`src/rtl/frame_minmax_tracker.sv`:
```
// frame_minmax_tracker: streaming per-frame min/max tracker with first-occurrence
// indices. Samples arrive on a valid/ready input; each completed frame's result
// is held on a valid/ready output until consumed. tc selects unsigned or
// two's-complement ordering for the whole frame (latched on its first sample).
module frame_minmax_tracker #(
  parameter int WIDTH     = 4,
  parameter int FRAME_LEN = 8,
  parameter int IDXW      = (FRAME_LEN > 1) ? $clog2(FRAME_LEN) : 1
) (
  input  logic             clock,
  input  logic             reset,
  input  logic             tc,
  input  logic             in_valid,
  input  logic [WIDTH-1:0] in_data,
  output logic             in_ready,
  output logic             out_valid,
  input  logic             out_ready,
  output logic [WIDTH-1:0] out_min,
  output logic [WIDTH-1:0] out_max,
  output logic [IDXW-1:0]  out_min_idx,
  output logic [IDXW-1:0]  out_max_idx,
  output logic             out_tc,
  output logic             busy
);

  typedef enum logic [1:0] {IDLE, ACCUM, HOLD} state_t;

  localparam logic [IDXW-1:0] LAST_IDX = IDXW'(FRAME_LEN - 1);

  state_t           state;
  logic             tc_q;
  logic [WIDTH-1:0] cur_min;
  logic [WIDTH-1:0] cur_max;
  logic [IDXW-1:0]  cur_min_idx;
  logic [IDXW-1:0]  cur_max_idx;
  logic [IDXW-1:0]  count;

  logic             accept;
  logic             last;
  logic             cmp_tc;
  logic [WIDTH-1:0] nxt_min;
  logic [WIDTH-1:0] nxt_max;
  logic [IDXW-1:0]  nxt_min_idx;
  logic [IDXW-1:0]  nxt_max_idx;

  // Signed ordering is obtained by flipping the MSB of both operands and
  // comparing unsigned.
  function automatic logic less_than(input logic [WIDTH-1:0] a,
                                     input logic [WIDTH-1:0] b,
                                     input logic             s);
    logic [WIDTH-1:0] flip;
    flip          = '0;
    flip[WIDTH-1] = s;
    return (a ^ flip) < (b ^ flip);
  endfunction

  // Next running min/max for the sample currently offered; ties never update.
  always_comb begin
    accept      = in_valid & in_ready;
    // count is zero in IDLE, so this also covers FRAME_LEN==1 on the first sample
    last        = (count == LAST_IDX);
    cmp_tc      = (state == IDLE) ? tc : tc_q;
    nxt_min     = cur_min;
    nxt_max     = cur_max;
    nxt_min_idx = cur_min_idx;
    nxt_max_idx = cur_max_idx;
    if (state == IDLE) begin
      nxt_min     = in_data;
      nxt_max     = in_data;
      nxt_min_idx = '0;
      nxt_max_idx = '0;
    end else begin
      if (less_than(in_data, cur_min, cmp_tc)) begin
        nxt_min     = in_data;
        nxt_min_idx = count;
      end
      if (less_than(cur_max, in_data, cmp_tc)) begin
        nxt_max     = in_data;
        nxt_max_idx = count;
      end
    end
  end

  // Frame FSM with registered handshake flags and result registers.
  always_ff @(posedge clock or posedge reset) begin
    if (reset) begin
      state       <= IDLE;
      in_ready    <= 1'b1;
      out_valid   <= 1'b0;
      busy        <= 1'b0;
      tc_q        <= 1'b0;
      cur_min     <= '0;
      cur_max     <= '0;
      cur_min_idx <= '0;
      cur_max_idx <= '0;
      count       <= '0;
      out_min     <= '0;
      out_max     <= '0;
      out_min_idx <= '0;
      out_max_idx <= '0;
      out_tc      <= 1'b0;
    end else begin
      case (state)
        IDLE, ACCUM: begin
          if (accept) begin
            cur_min     <= nxt_min;
            cur_max     <= nxt_max;
            cur_min_idx <= nxt_min_idx;
            cur_max_idx <= nxt_max_idx;
            tc_q        <= cmp_tc;
            if (last) begin
              // counter is cleared here rather than wrapped so any FRAME_LEN works
              count       <= '0;
              state       <= HOLD;
              in_ready    <= 1'b0;
              out_valid   <= 1'b1;
              busy        <= 1'b0;
              out_min     <= nxt_min;
              out_max     <= nxt_max;
              out_min_idx <= nxt_min_idx;
              out_max_idx <= nxt_max_idx;
              out_tc      <= cmp_tc;
            end else begin
              count <= count + 1'b1;
              state <= ACCUM;
              busy  <= 1'b1;
            end
          end
        end
        HOLD: begin
          if (out_ready) begin
            state     <= IDLE;
            out_valid <= 1'b0;
            in_ready  <= 1'b1;
          end
        end
        default: begin
          state     <= IDLE;
          in_ready  <= 1'b1;
          out_valid <= 1'b0;
          busy      <= 1'b0;
          count     <= '0;
        end
      endcase
    end
  end

endmodule

```
`config.mk`:
```
export PLATFORM = asap7
export DESIGN_NAME = frame_minmax_tracker
export DESIGN_NICKNAME = d
export VERILOG_FILES = /design/src/rtl/frame_minmax_tracker.sv
export SDC_FILE = /design/constraint.sdc
export NUM_CORES = 1
export LEC_CHECK = 0
export ABC_CLOCK_PERIOD_IN_PS = 630
export BUFFER_PORTS_ARGS = -buffer_cell BUFx4_ASAP7_75t_R
export CORE_ASPECT_RATIO = 1.4
export CORE_UTILIZATION = 33
export CORNER = WC
export CTS_CLUSTER_SIZE = 40
export DETAILED_ROUTE_END_ITERATION = 16
export PLACE_DENSITY = 0.5
export SLEW_MARGIN = 20
export SYNTH_ARGS = -nofsm -noshare
export SYNTH_HDL_FRONTEND = slang
export SYNTH_SLANG_ARGS = --single-unit
```
`constraint.sdc`:
```
# times in ps, capacitances in fF
create_clock -name clock -period 630 [get_ports clock]
set_input_delay 94.5 -clock clock [delete_from_list [all_inputs] [get_ports clock]]
set_output_delay 94.5 -clock clock [all_outputs]
set_load 10 [all_outputs]
```
# After elaboration in Yosys (flattened, before gate mapping)
# Index checks and enable logic that the tools add are counted.
classes:
  add_sub_neg: 1
  magnitude_cmp: 2
  n_eq_ne: 6
  n_mux: 27
  bitwise: 5
  reduce_logical: 7
op_table:
  columns: ["cell", "count"]
  rows:
  - ["$mux W3", 6]
  - ["$mux W4", 4]
  - ["$xor A4 B4 Y4", 3]
  - ["$mux W1", 9]
  - ["$lt A4 B4 Y1", 2]
  - ["$mux W2", 3]
  - ["$ne A2 B2 Y1 const B", 3]
  - ["$pmux W1 S2", 3]
  - ["$pmux W3 S2", 1]
  - ["$reduce_and A2 Y1", 3]
  - ["$reduce_and A3 Y1", 2]
  - ["$pmux W2 S2", 1]
  - ["$add A3 B1 Y3 const B", 1]
  - ["$eq A3 B3 Y1 const B", 1]
  - ["$eq A2 B1 Y1 const B", 1]
  - ["$eq A2 B2 Y1 const B", 1]
  - ["$logic_not A2 Y1", 1]
  - ["$reduce_or A2 Y1", 1]
  - ["$and A1 B1 Y1", 1]
  - ["$not A1 Y1", 1]
word_totals:
  register_bits: 38
  in_bits: 9
  elab_cells: 63

# Depth between registers and ports, before layout
# Gate-level depths: netlist of the first run.
depth:
  ltp_word: 6
  ltp_mapped: 9
  ltp_nobuf: 5

# Worst setup path before layout of the first run
# Ideal clock, no wire load.
synth_path:
  kind: "input-to-reg"
  from: "in in_data[2]"
  to: "reg cur_max_idx[0]"
  t_arrival_ps: 402.8
  t_required_ps: 597.0
  path_slack_ps: 194.3
  cell_stages: 8
  n_path_buf: 3
  cell_sequence: "BUFx2 -> OA211x2 -> AOI211x1 -> AO21x1 -> BUFx3 -> AO21x2 -> AO32x1 -> BUFx3"
synth_between:
  elab_chain_len: 4
synth_lines:
  columns: ["element", "line", "source"]
  rows:
  - ["start, declared", "14", "input logic [WIDTH-1:0] in_data,"]
  - ["$xor A4 B4 Y4", "54", "return (a ^ flip) < (b ^ flip);"]
  - ["$lt A4 B4 Y1", "54", null]
  - ["$mux W3", "77", "if (less_than(cur_max, in_data, cmp_tc)) begin"]
  - ["$mux W3", "67", "if (state == IDLE) begin"]
  - ["end signal, assigned", "109", "cur_max_idx <= nxt_max_idx;"]
  - ["end, declared", "35", "logic [IDXW-1:0] cur_max_idx;"]
# Every way passes these cells.
# A chain may end at the register's enable or synchronous reset.

# Final worst setup path of the first run
layout_path:
  from: "reg state[0]"
  to: "reg cur_min_idx[1]"
layout_between:
  elab_chain_len: 6
layout_lines:
  columns: ["element", "line", "source"]
  rows:
  - ["start, declared", "30", "state_t state;"]
  - ["start signal, assigned", "87", "state <= IDLE;"]
  - ["start signal, assigned", "114", "state <= HOLD;"]
  - ["start signal, assigned", "125", "state <= ACCUM;"]
  - ["$logic_not A2 Y1", "62, 67, 103", null]
  - ["$mux W1", "62", "cmp_tc = (state == IDLE) ? tc : tc_q;"]
  - ["$xor A4 B4 Y4", "54", null]
  - ["$lt A4 B4 Y1", "54", null]
  - ["$mux W3", "73", "if (less_than(in_data, cur_min, cmp_tc)) begin"]
  - ["$mux W3", "67", null]
  - ["end signal, assigned", "108", "cur_min_idx <= nxt_min_idx;"]
  - ["end, declared", "34", "logic [IDXW-1:0] cur_min_idx;"]
# Several ways; a longest one is shown, not always the timed one.

==> results.md, run 1 <==
* Status: finished, final reports clean
* Setup ws final at 112 ps
* Crit start category: flip-flop
* Synthesized flop and latch total at 38
* Gpl congestion at 0.533
* Fin util at 0.395
* Sequential share of power at 0.346
* Crit Path Category: flip-flop to flip-flop
* Maximum VDD drop at 2.09 mV
* GR peak layer: M3
* GRT Resource Usage Total at 0.0608
* Hold Crit Depth at 3
* Final WL at 686 um
* Final Setup Violations at 0
* Synthesis-to-layout area growth at 17.2%
* Starting Density at 0.337
* Dpl hpwl at 487 um
* DIE AREA at 144 um^2
* Die width at 10.4 um
* CTS Sinks at 38
* Synth area leader: DFFASRHQNx1
* H-tree depth at 2
* Post-CTS Setup Inserts at 0
* Final net count at 298
* Total Neg Setup Slack at 0 ps
* Share of layout cells above drive strength 1 at 0.287
* Vias at 2270
* Sw Ratio at 0.460
* Syn Inst Count at 239
* LEAKAGE at 336 nW
* Hold buffer count at cts at 0
* CP max stage delay at 148 ps
* Max Fclk at 1.93 GHz
* Hold crit path type: input port to flip-flop
* Clock Root Buffer: BUFx4
* Mean Syn Cell Area at 0.137 um^2
* Routed WL per cell at 1.83 um
* Filler instances at 520
* Reg clk slew, reported paths at 33 ps
* Max Cap Violations at 0
* Fin Clk Skew at 3.84 ps
* Post-CTS resize count at 0
* Worst Tran Pin Value at 183 ps
* Iteration-0 DRC Markers at 65
* RSZ-0062 raised after global routing: no
* Seq/Total Area, Yosys at 0.440
* Reg-to-reg slack, setup at 112 ps
* Pre-CTS WS at 115 ps
* Slowest-stage cell, CP: DFFASRHQNx1
* Synth top area cells: DFFASRHQNx1 44%, AO21x1 6.7%, OA211x2 6.0%
* Post-synth top area share at 0.440
* Simple-gate portion of the synthesized area at 0.133
* Io pins at 27
* M4 Use GR at 0.0179
* Switch Pwr at 0.151 mW
* Final period util at 0.822
* Post-route ant nets at 0
* Tmin final at 518 ps
* Post-DP Area at 37.7 um^2
* Compound-cell area share of the yosys netlist at 0.308
* WHS at 51.4 ps
* CP max FO at 17
* CTS tree: built
* Critical Path End Type: flip-flop
* Diodes inserted at 0
* Most Frequent Cell on Critical Path: AO32x1
* Placement Rows at 43
* Normalized max-slew margin at 0.430
* P per Cell Area at 8530 nW/um^2
* Arr. time, crit path at 570 ps
* DRC Markers at 0
* Total gr overflow at 0
* Clk Latency, worst-skew pair at 80 ps
* Vias per inst at 6.05
* Die Ht at 13.8 um
* Synth Warn # at 1
* Internal power at 0.177 mW
* Worst path required time at 682 ps
* Crit-path cells: AO21x2, AO21x1, AO32x1, OAI21x1, AO32x1
* Worst Reg-to-Reg Cells at 5
* Final non-filler cell area at 38.4 um^2
* Clock power share at 0.096
* Pin count of the biggest net entering global routing at 24
* Synth unique cells at 27
* Pre-antenna DRT Iters at 3
* Clk buf depth at 2
* Count of final max-slew check failures at 0
* Port buffer count at 26
* Post-synthesis xor/xnor area fraction at 0
* Final hold vios at 0
* M2 Use GR at 0.128
* Combinational family with the most area after synthesis: compound AO/OA/AOI/OAI gates
* Logic gate share of total power at 0.558
* Global-route wire length before repair at 1100 um
* Adder-cell area share of the yosys netlist at 0
* Synth Cell Area at 32.8 um^2
* Vias in the first global route at 2107
* M3 usage at 0.130
* CTS buffer count at 5
* Area of the core at 97.2 um^2
## power groups by stage
stage | clock [mW] | sequential (mW) | combinational (mW)
floorplan | 0 | 0.111 | 0.165
global placement | 0 | 0.115 | 0.184
detailed placement | 0 | 0.115 | 0.184
CTS | 0.0326 | 0.114 | 0.184
global route | 0.0341 | 0.115 | 0.191
finish | 0.0316 | 0.113 | 0.183
## layer usage
layer  up-vias  routed length, um
M2        1307                255
M7           -                  0
M4          18                 39
M6           0                  0
M5           0                 17
M1         870                  -
M3          75                374
## worst max-delay path: cells and delay by family, from the launching register on
family	cells	cell delay (ps)
AOI/OAI and AO/OA	5	338
DFF	1	148
## cells in the final DEF (no fill, tap or decap)
master        n
OA21x2        9
AOI22x1       6
INVx2         1
OAI21x1       5
INVx1        37
NOR2x1        3
AO22x1        1
OA211x2      17
AO221x1       4
TIEHIx1      38
AO21x2        2
AND2x2        6
BUFx2         7
AND3x1        6
OAI22x1       1
OA31x2        1
OR4x1         1
AO32x1        7
AO21x1       25
AOI21x1       5
NAND3x1       1
AOI211x1      5
NAND2x1      16
DFFASRHQNx1  38
OR3x1         7
OR2x2         9
BUFx4        31
## synth_stat cells, drive strengths merged
library cell	count
AND2	6
AND3	6
AO21	27
AO22	1
AO221	4
AO32	7
AOI21	5
AOI211	5
AOI22	6
BUF	25
DFFASRHQN	38
INV	38
NAND2	16
NAND3	1
NOR2	3
OA21	9
OA211	17
OA31	1
OAI21	5
OAI22	1
OR2	9
OR3	7
OR4	1
TIEHI	1
## worst paths after layout
path / start / endpoint
setup / recovery: state[0] / cur_min_idx[1]
hold / removal: out_ready / state[1]
setup reg to reg: state[0] / cur_min_idx[1]
hold reg to reg: out_min[2] / out_min[2]
max in group asynchronous: reset / tc_q
min in group asynchronous: reset / out_max_idx[1]
## final cells by class
class	instances	area [um^2]	area share
Sequential cell	38	14.4	0.375
Timing Repair Buffer	31	3.02	0.0786
Clock buffer	7	0.656	0.0171
Inverter	38	1.68	0.0437
Tap cell	86	2.51	0.0653
Multi-Input combinational cell	137	14.5	0.377
Tie cell	38	1.66	0.0433
## state kept, by name, summed over array words and instances (netlist names)
register and flops:
cur_min 4, state 2, out_valid 1, tc_q 1, out_tc 1, cur_max 4
cur_max_idx 3, out_max 4, in_ready 1, out_max_idx 3, cur_min_idx 3, busy 1
out_min_idx 3, count 3, out_min 4
## cell families (layout without fill, tap and decap cells)
group           after synthesis  after routing
compound gates               88             88
simple gates                 49             49
flops                        38             38
buf+inv                      63             76
other cells                   1             38
## through the flow
stage	power (mW)	instances
4_1_cts	0.330	375
3_5_place_dp	0.299	368
2_1_floorplan	0.275	276
3_3_place_gp	0.298	368
5_1_grt	0.341	375
6_report	0.328	375
(Power assumes the default switching activity.)
==> inputs of run 2 (changes only) <==
--- a/config.mk
+++ b/config.mk
@@ -5,7 +5,8 @@
 export SDC_FILE = /design/constraint.sdc
 export NUM_CORES = 1
 export LEC_CHECK = 0
-export ABC_CLOCK_PERIOD_IN_PS = 630
+export ABC_AREA = 1
+export ABC_CLOCK_PERIOD_IN_PS = 510
 export BUFFER_PORTS_ARGS = -buffer_cell BUFx4_ASAP7_75t_R
 export CORE_ASPECT_RATIO = 1.4
 export CORE_UTILIZATION = 33
==> constraint.sdc (replaced) <==
# times in ps, capacitances in fF
create_clock -name clock -period 510 [get_ports clock]
set_input_delay 76.5 -clock clock [delete_from_list [all_inputs] [get_ports clock]]
set_output_delay 76.5 -clock clock [all_outputs]
set_load 10 [all_outputs]
==> results.md, run 2 <==
* Synth Cell Area at 33.8 um^2 (+3.0%)
* Pin count of the biggest net entering global routing at 28 (+17%)
* Crit start category: flip-flop
* Overall power at 0.546 mW (+67%)
* Routed WL per cell at 1.61 um (-12%)
* Clk Latency, worst-skew pair at 81 ps (+2 ps)
* Max Fclk at 2.22 GHz (+15%)
* Port buffer count at 26 (unchanged)
* P per Cell Area at 13200 nW/um^2 (+55%)
* Normalized max-slew margin at 0.404 (-0.0252)
* Filler instances at 583 (+12%)
* Worst Tran Pin Value at 191 ps (+8.07 ps)
* LEAKAGE at 336 nW (+0.15%)
* Post-CTS Setup Inserts at 0 (unchanged)
* Setup ws final at 59.8 ps (-52.6 ps)
* Total Neg Setup Slack at 0 ps (unchanged)
* Clock power share at 0.092 (-0.004)
* Seq/Total Area, Yosys at 0.427 (-0.0127)
* Hold crit path type: input port to flip-flop
* GRT Resource Usage Total at 0.0591 (-0.00167)
* Syn Inst Count at 254 (+6.3%)
* Total gr overflow at 0 (unchanged)
* Diodes inserted at 0 (unchanged)
* Most numerous cell in the Yosys netlist: AOI21x1
* Final non-filler cell area at 41.2 um^2 (+7.4%)
* Vias per inst at 5.51 (-9.0%)
* CTS Sinks at 38 (unchanged)
* Synth unique cells at 23 (-15%)
* Synthesis-to-layout area growth at 22.2%
* Arr. time, crit path at 525 ps (-45 ps)
* Post-DP Area at 40.3 um^2 (+6.7%)
* Final Setup Violations at 0 (unchanged)
* Synth Warn # at 1 (unchanged)
* RSZ-0062 raised after global routing: no
* Top FF cell, synth: DFFASRHQNx1
* CTS buffer count at 5 (unchanged)
* Global-route wire length before repair at 1070 um (-3.1%)
* CP max FO at 8 (-9)
* WHS at 47.9 ps (-3.47 ps)
* Die width at 10.5 um (+1.2%)
* # placed instances at 402 (+9.2%)
* Max Cap Violations at 0 (unchanged)
* CTS tree: built
* Share of layout cells above drive strength 1 at 0.199 (-0.0884)
* DIE AREA at 147 um^2 (+2.5%)
* Dpl hpwl at 509 um (+4.6%)
* H-tree depth at 2 (unchanged)
* Switch Pwr at 0.277 mW (+84%)
* Iteration-0 DRC Markers at 39 (-40%)
* Fin util at 0.409 (+0.0142)
* Io pins at 27 (unchanged)
* Internal power at 0.269 mW (+52%)
* Vias at 2258 (-0.53%)
* Commonest non-fill, non-tap cell in the layout: AOI21x1
* Reg clk slew, reported paths at 32 ps (about the same)
* Die Ht at 14.0 um (+1.3%)
* Critical Path End Type: flip-flop
* Worst path required time at 585 ps (-97 ps)
* Post-synth top area share at 0.427 (-0.0127)
* Leading cell types by count after synthesis: 42 x AOI21x1, 39 x INVx1, 38 x DFFASRHQNx1, 37 x NOR2x1, 29 x NAND2x1
* Starting Density at 0.335 (-0.00216)
* Synth top area cells: DFFASRHQNx1 43%, AOI21x1 15%, NOR2x1 9.6%
* Synthesized flop and latch total at 38 (unchanged)
* Maximum VDD drop at 2.46 mV (+18%)
* Crit Path Category: flip-flop to flip-flop
* Post-CTS resize count at 0 (unchanged)
* Final net count at 330 (+11%)
* Pre-CTS WS at 51.9 ps (-63.0 ps)
* Most frequent cells in the layout: 42 x AOI21x1, 38 x INVx1, 38 x DFFASRHQNx1, 38 x TIEHIx1, 37 x NOR2x1
* Pre-antenna DRT Iters at 3 (unchanged)
* Status: finished, final reports clean
* Placement Rows at 44 (+2.3%)
* Area of the core at 101 um^2 (+3.6%)
* Final period util at 0.883 (+0.0612)
* Hold buffer count at cts at 0 (unchanged)
* Mean Syn Cell Area at 0.133 um^2 (-3.1%)
* Final hold vios at 0 (unchanged)
* Final WL at 660 um (-3.8%)
* Synth async-reset ratio at 1.00 (unchanged)
* DRC Markers at 0 (unchanged)
* Vias in the first global route at 2186 (+3.7%)
* Synth area leader: DFFASRHQNx1
* Reg-to-reg slack, setup at 60 ps (-53 ps)
* Sw Ratio at 0.507 (+0.0466)
* Post-route insts no fill at 410 (+9.3%)
* Tmin final at 450 ps (-67.4 ps)
* Fin Clk Skew at 4.70 ps (+0.861 ps)
* Gpl congestion at 0.532 (-0.26%)
* Sequential share of power at 0.279 (-0.067)
* Post-route ant nets at 0 (unchanged)
* Logic gate share of total power at 0.629 (+0.071)
* Clk buf depth at 2 (unchanged)
* Clock Root Buffer: BUFx4
* Count of final max-slew check failures at 0 (unchanged)
run 2: cell count changes in the layout (fill, tap and decap cells not counted), sizes merged, moves of 7 or more:
cell / before / now
AO32: 7 / 0
NOR2: 3 / 38
OA21: 9 / 2
AND2: 6 / 14
NAND2: 16 / 30
OAI21: 5 / 18
AOI21: 5 / 42
OR2: 9 / 1
AO21: 27 / 9
OA211: 17 / 0
run 2: area by class of cell:
| class | instances | area, um^2 | share of cell area |
|---|---|---|---|
| clock buffers | 8 | 0.962 | 0.0233 |
| flip-flops and latches | 38 | 14.4 | 0.349 |
| inverters | 42 | 1.90 | 0.0460 |
| repair buffers | 33 | 3.25 | 0.0789 |
| tie cells | 38 | 1.66 | 0.0403 |
| multi-input cells | 163 | 16.5 | 0.400 |
| well taps | 88 | 2.57 | 0.0622 |
run 2: cell families (layout without fill, tap and decap cells):
logic type | Yosys count | in the layout | synth area share
buf+inv | 52 | 83 | 0.0834
simple gates | 90 | 90 | 0.243
flops | 38 | 38 | 0.427
other cells | 1 | 38 | 0.00130
compound gates | 73 | 73 | 0.245
run 2: power by group through the flow:
stage | sequential [mW] | clock [mW] | combinational, mW
2_1_floorplan | 0.147 | 0 | 0.299
3_3_place_gp | 0.154 | 0 | 0.347
3_5_place_dp | 0.155 | 0 | 0.347
4_1_cts | 0.153 | 0.0517 | 0.348
5_1_grt | 0.155 | 0.0535 | 0.362
6_report | 0.152 | 0.0502 | 0.344
run 2: worst paths after layout:
kind,startpoint,to,cells past startpoint
worst min register to register,in_ready,in_ready,1
worst max register to register,state[1],cur_min_idx[2],8
min in group asynchronous,reset,out_max[2],2
worst max-delay path,state[1],cur_min_idx[2],8
max in group asynchronous,reset,state[1],3
worst min-delay path,out_ready,state[0],3
run 2: worst max-delay path, cell delays in order (launching register included):
cell and delay (ps):
DFFASRHQNx1 142, AOI21x1 52, INVx2 25, NAND2x1 36, NOR2x1 26, OAI21x1 72
NOR2x1 40, OAI21x1 32, AOI21x1 19
run 2: routing by layer:
metal	GRT usage	wire length, um	vias to the layer above
M7	0	0	-
M4	0.0146	23	24
M1	-	-	886
M3	0.131	368	58
M6	0	0	0
M2	0.116	243	1290
M5	0.0236	24	0
==> inputs of run 3 (changes only) <==
==> constraint.sdc (replaced) <==
# times in ps, capacitances in fF
create_clock -name clock -period 510 [get_ports clock]
set_input_delay 127.5 -clock clock [delete_from_list [all_inputs] [get_ports clock]]
set_output_delay 127.5 -clock clock [all_outputs]
set_load 10 [all_outputs]
==> results.md, run 3 (synthesis gave the netlist of run 2 again) <==
* Status: finished, final reports clean
* WHS Endpoint: in_ready
* Final period util at 0.892 (+0.00956)
* Clk buf depth at 2 (unchanged)
* DRC Markers at 0 (unchanged)
* Worst Reg-to-Reg Cells at 9 (+1)
* Clock Root Buffer: BUFx4
* CP max FO at 7 (-1)
* Vias per inst at 5.36 (-2.7%)
* Count of final max-slew check failures at 0 (unchanged)
* Reg clk slew, reported paths at 32 ps (about the same)
* Hold crit path type: flip-flop to flip-flop
* Crit start category: flip-flop
* Vias at 2198 (-2.7%)
* Final WL at 621 um (-5.9%)
* Final hold vios at 0 (unchanged)
* Reg-to-reg slack, setup at 55 ps (-5 ps)
* Vias in the first global route at 2154 (-1.5%)
* CTS tree: built
* Placement Rows at 44 (unchanged)
* P per Cell Area at 13100 nW/um^2 (-1.2%)
* Total Neg Setup Slack at 0 ps (unchanged)
* Post-route insts no fill at 410 (unchanged)
* # placed instances at 404 (+0.50%)
* Max Fclk at 2.20 GHz (-1.1%)
* Normalized max-slew margin at 0.406 (+0.00119)
* LEAKAGE at 339 nW (+0.99%)
* Post-route ant nets at 0 (unchanged)
* Hold Crit Depth at 1 (-2)
* Storage element area at 14.4 um^2 (unchanged)
* Post-DP Area at 40.6 um^2 (+0.76%)
* Fin Clk Skew at 4.73 ps (+0.0361 ps)
* Pre-antenna DRT Iters at 2 (-1)
* Area of the core at 101 um^2 (unchanged)
* Worst Tran Pin Value at 190 ps (-0.379 ps)
* Starting Density at 0.335 (unchanged)
* Worst path required time at 557 ps (-28 ps)
* Arr. time, crit path at 502 ps (-23 ps)
* Critical Path End Type: flip-flop
* Commonest non-fill, non-tap cell in the layout: AOI21x1
* RSZ-0062 raised after global routing: no
* Post-CTS Setup Inserts at 0 (unchanged)
* Iteration-0 DRC Markers at 18 (-54%)
* Dpl hpwl at 495 um (-2.9%)
* Crit Path Category: flip-flop to flip-flop
* Multi-input logic area at 16.5 um^2 (unchanged)
* R2r startpoint: state[1]
* Hold_sp: in_ready
* Share of layout cells above drive strength 1 at 0.199 (unchanged)
* CTS Sinks at 38 (unchanged)
* Hold buffer count at cts at 0 (unchanged)
* DIE AREA at 147 um^2 (unchanged)
* Io pins at 27 (unchanged)
* Die width at 10.5 um (unchanged)
* Worst reg2reg endpoint: cur_max[0]
* Maximum VDD drop at 2.10 mV (-15%)
* Filler instances at 570 (-2.2%)
* GRT Resource Usage Total at 0.0563 (-0.00285)
* Final net count at 332 (+0.61%)
* Max Cap Violations at 0 (unchanged)
* Total gr overflow at 0 (unchanged)
* Post-CTS resize count at 0 (unchanged)
* Tmin final at 455 ps (+4.88 ps)
* Die Ht at 14.0 um (unchanged)
* Final Setup Violations at 0 (unchanged)
* Gpl congestion at 0.524 (-1.5%)
* Synthesis-to-layout area growth at 22.2% (about the same)
* Routed WL per cell at 1.51 um (-5.9%)
* Global-route wire length before repair at 1030 um (-3.9%)
* H-tree depth at 2 (unchanged)
* CTS buffer count at 5 (unchanged)
* Port buffer count at 26 (unchanged)
* Final non-filler cell area at 41.3 um^2 (about the same)
* Pin count of the biggest net entering global routing at 27 (-3.6%)
* Most frequent cells in the layout: 42 x AOI21x1, 38 x INVx1, 38 x DFFASRHQNx1, 38 x TIEHIx1, 37 x NOR2x1
* Clk Latency, worst-skew pair at 79 ps (-2 ps)
* Diodes inserted at 0 (unchanged)
run 3: changes by cell type in the layout (fill, tap and decap cells not counted):
cell,previous run,this run
BUFx3,0,2
BUFx10,1,0
BUFx6f,0,3
BUFx5,2,0
BUFx2,6,4
run 3: critical path, cell delays in order, from the launching register on:
cell	delay, ps
DFFASRHQNx1	143
NAND2x2	33
BUFx3	49
NAND2x1	25
AOI21x1	23
NOR2x1	32
OAI21x1	39
NAND2x1	33
NAND2x1	24
AOI21x1	20
run 3: metal layers:
layer	up-vias	global-route usage	wire length [um]
M1	888	-	-
M2	1241	0.108	225
M3	44	0.126	350
M4	25	0.0152	20
M5	0	0.0225	24
M6	0	0	0
M7	-	0	0
run 3: layout make-up:
class                           count  area share
Multi-Input combinational cell    163       0.400
Timing Repair Buffer               35      0.0862
Tap cell                           88      0.0622
Inverter                           42      0.0459
Sequential cell                    38       0.349
Tie cell                           38      0.0403
Clock buffer                        6      0.0166
run 3: how the worst max path moves through the flow:
| stage | cells past startpoint | end | start |
|---|---|---|---|
| 2_1_floorplan | 7 | out_max[0] | in_ready |
| 3_3_place_gp | 10 | cur_max[3] | in_data[3] |
| 3_5_place_dp | 10 | cur_max[0] | in_data[3] |
| 4_1_cts | 9 | cur_max[0] | state[1] |
| 5_1_grt | 9 | cur_max[0] | state[1] |
| 6_report | 9 | cur_max[0] | state[1] |
run 3: stage by stage:
| step | worst slack, ps | util | hold WS, ps | power [mW] |
|---|---|---|---|---|
| global route | 33.2 | 0.410 | 92.9 | 0.566 |
| finish | 54.9 | 0.410 | 89.0 | 0.540 |
| floorplan | 66.5 | - | 86.8 | 0.446 |
| detailed placement | 36.4 | 0.403 | 90.1 | 0.506 |
| CTS | 51.7 | 0.410 | 90.0 | 0.547 |
| global placement | 42.6 | 0.403 | 89.6 | 0.506 |
run 3: power breakdown:
| group | switching [mW] | internal (mW) | total (mW) | leakage, nW |
|---|---|---|---|---|
| combinational | 0.225 | 0.122 | 0.347 | 231 |
| sequential | 0.0277 | 0.125 | 0.153 | 97.2 |
| clock | 0.0211 | 0.0190 | 0.0402 | 11.6 |
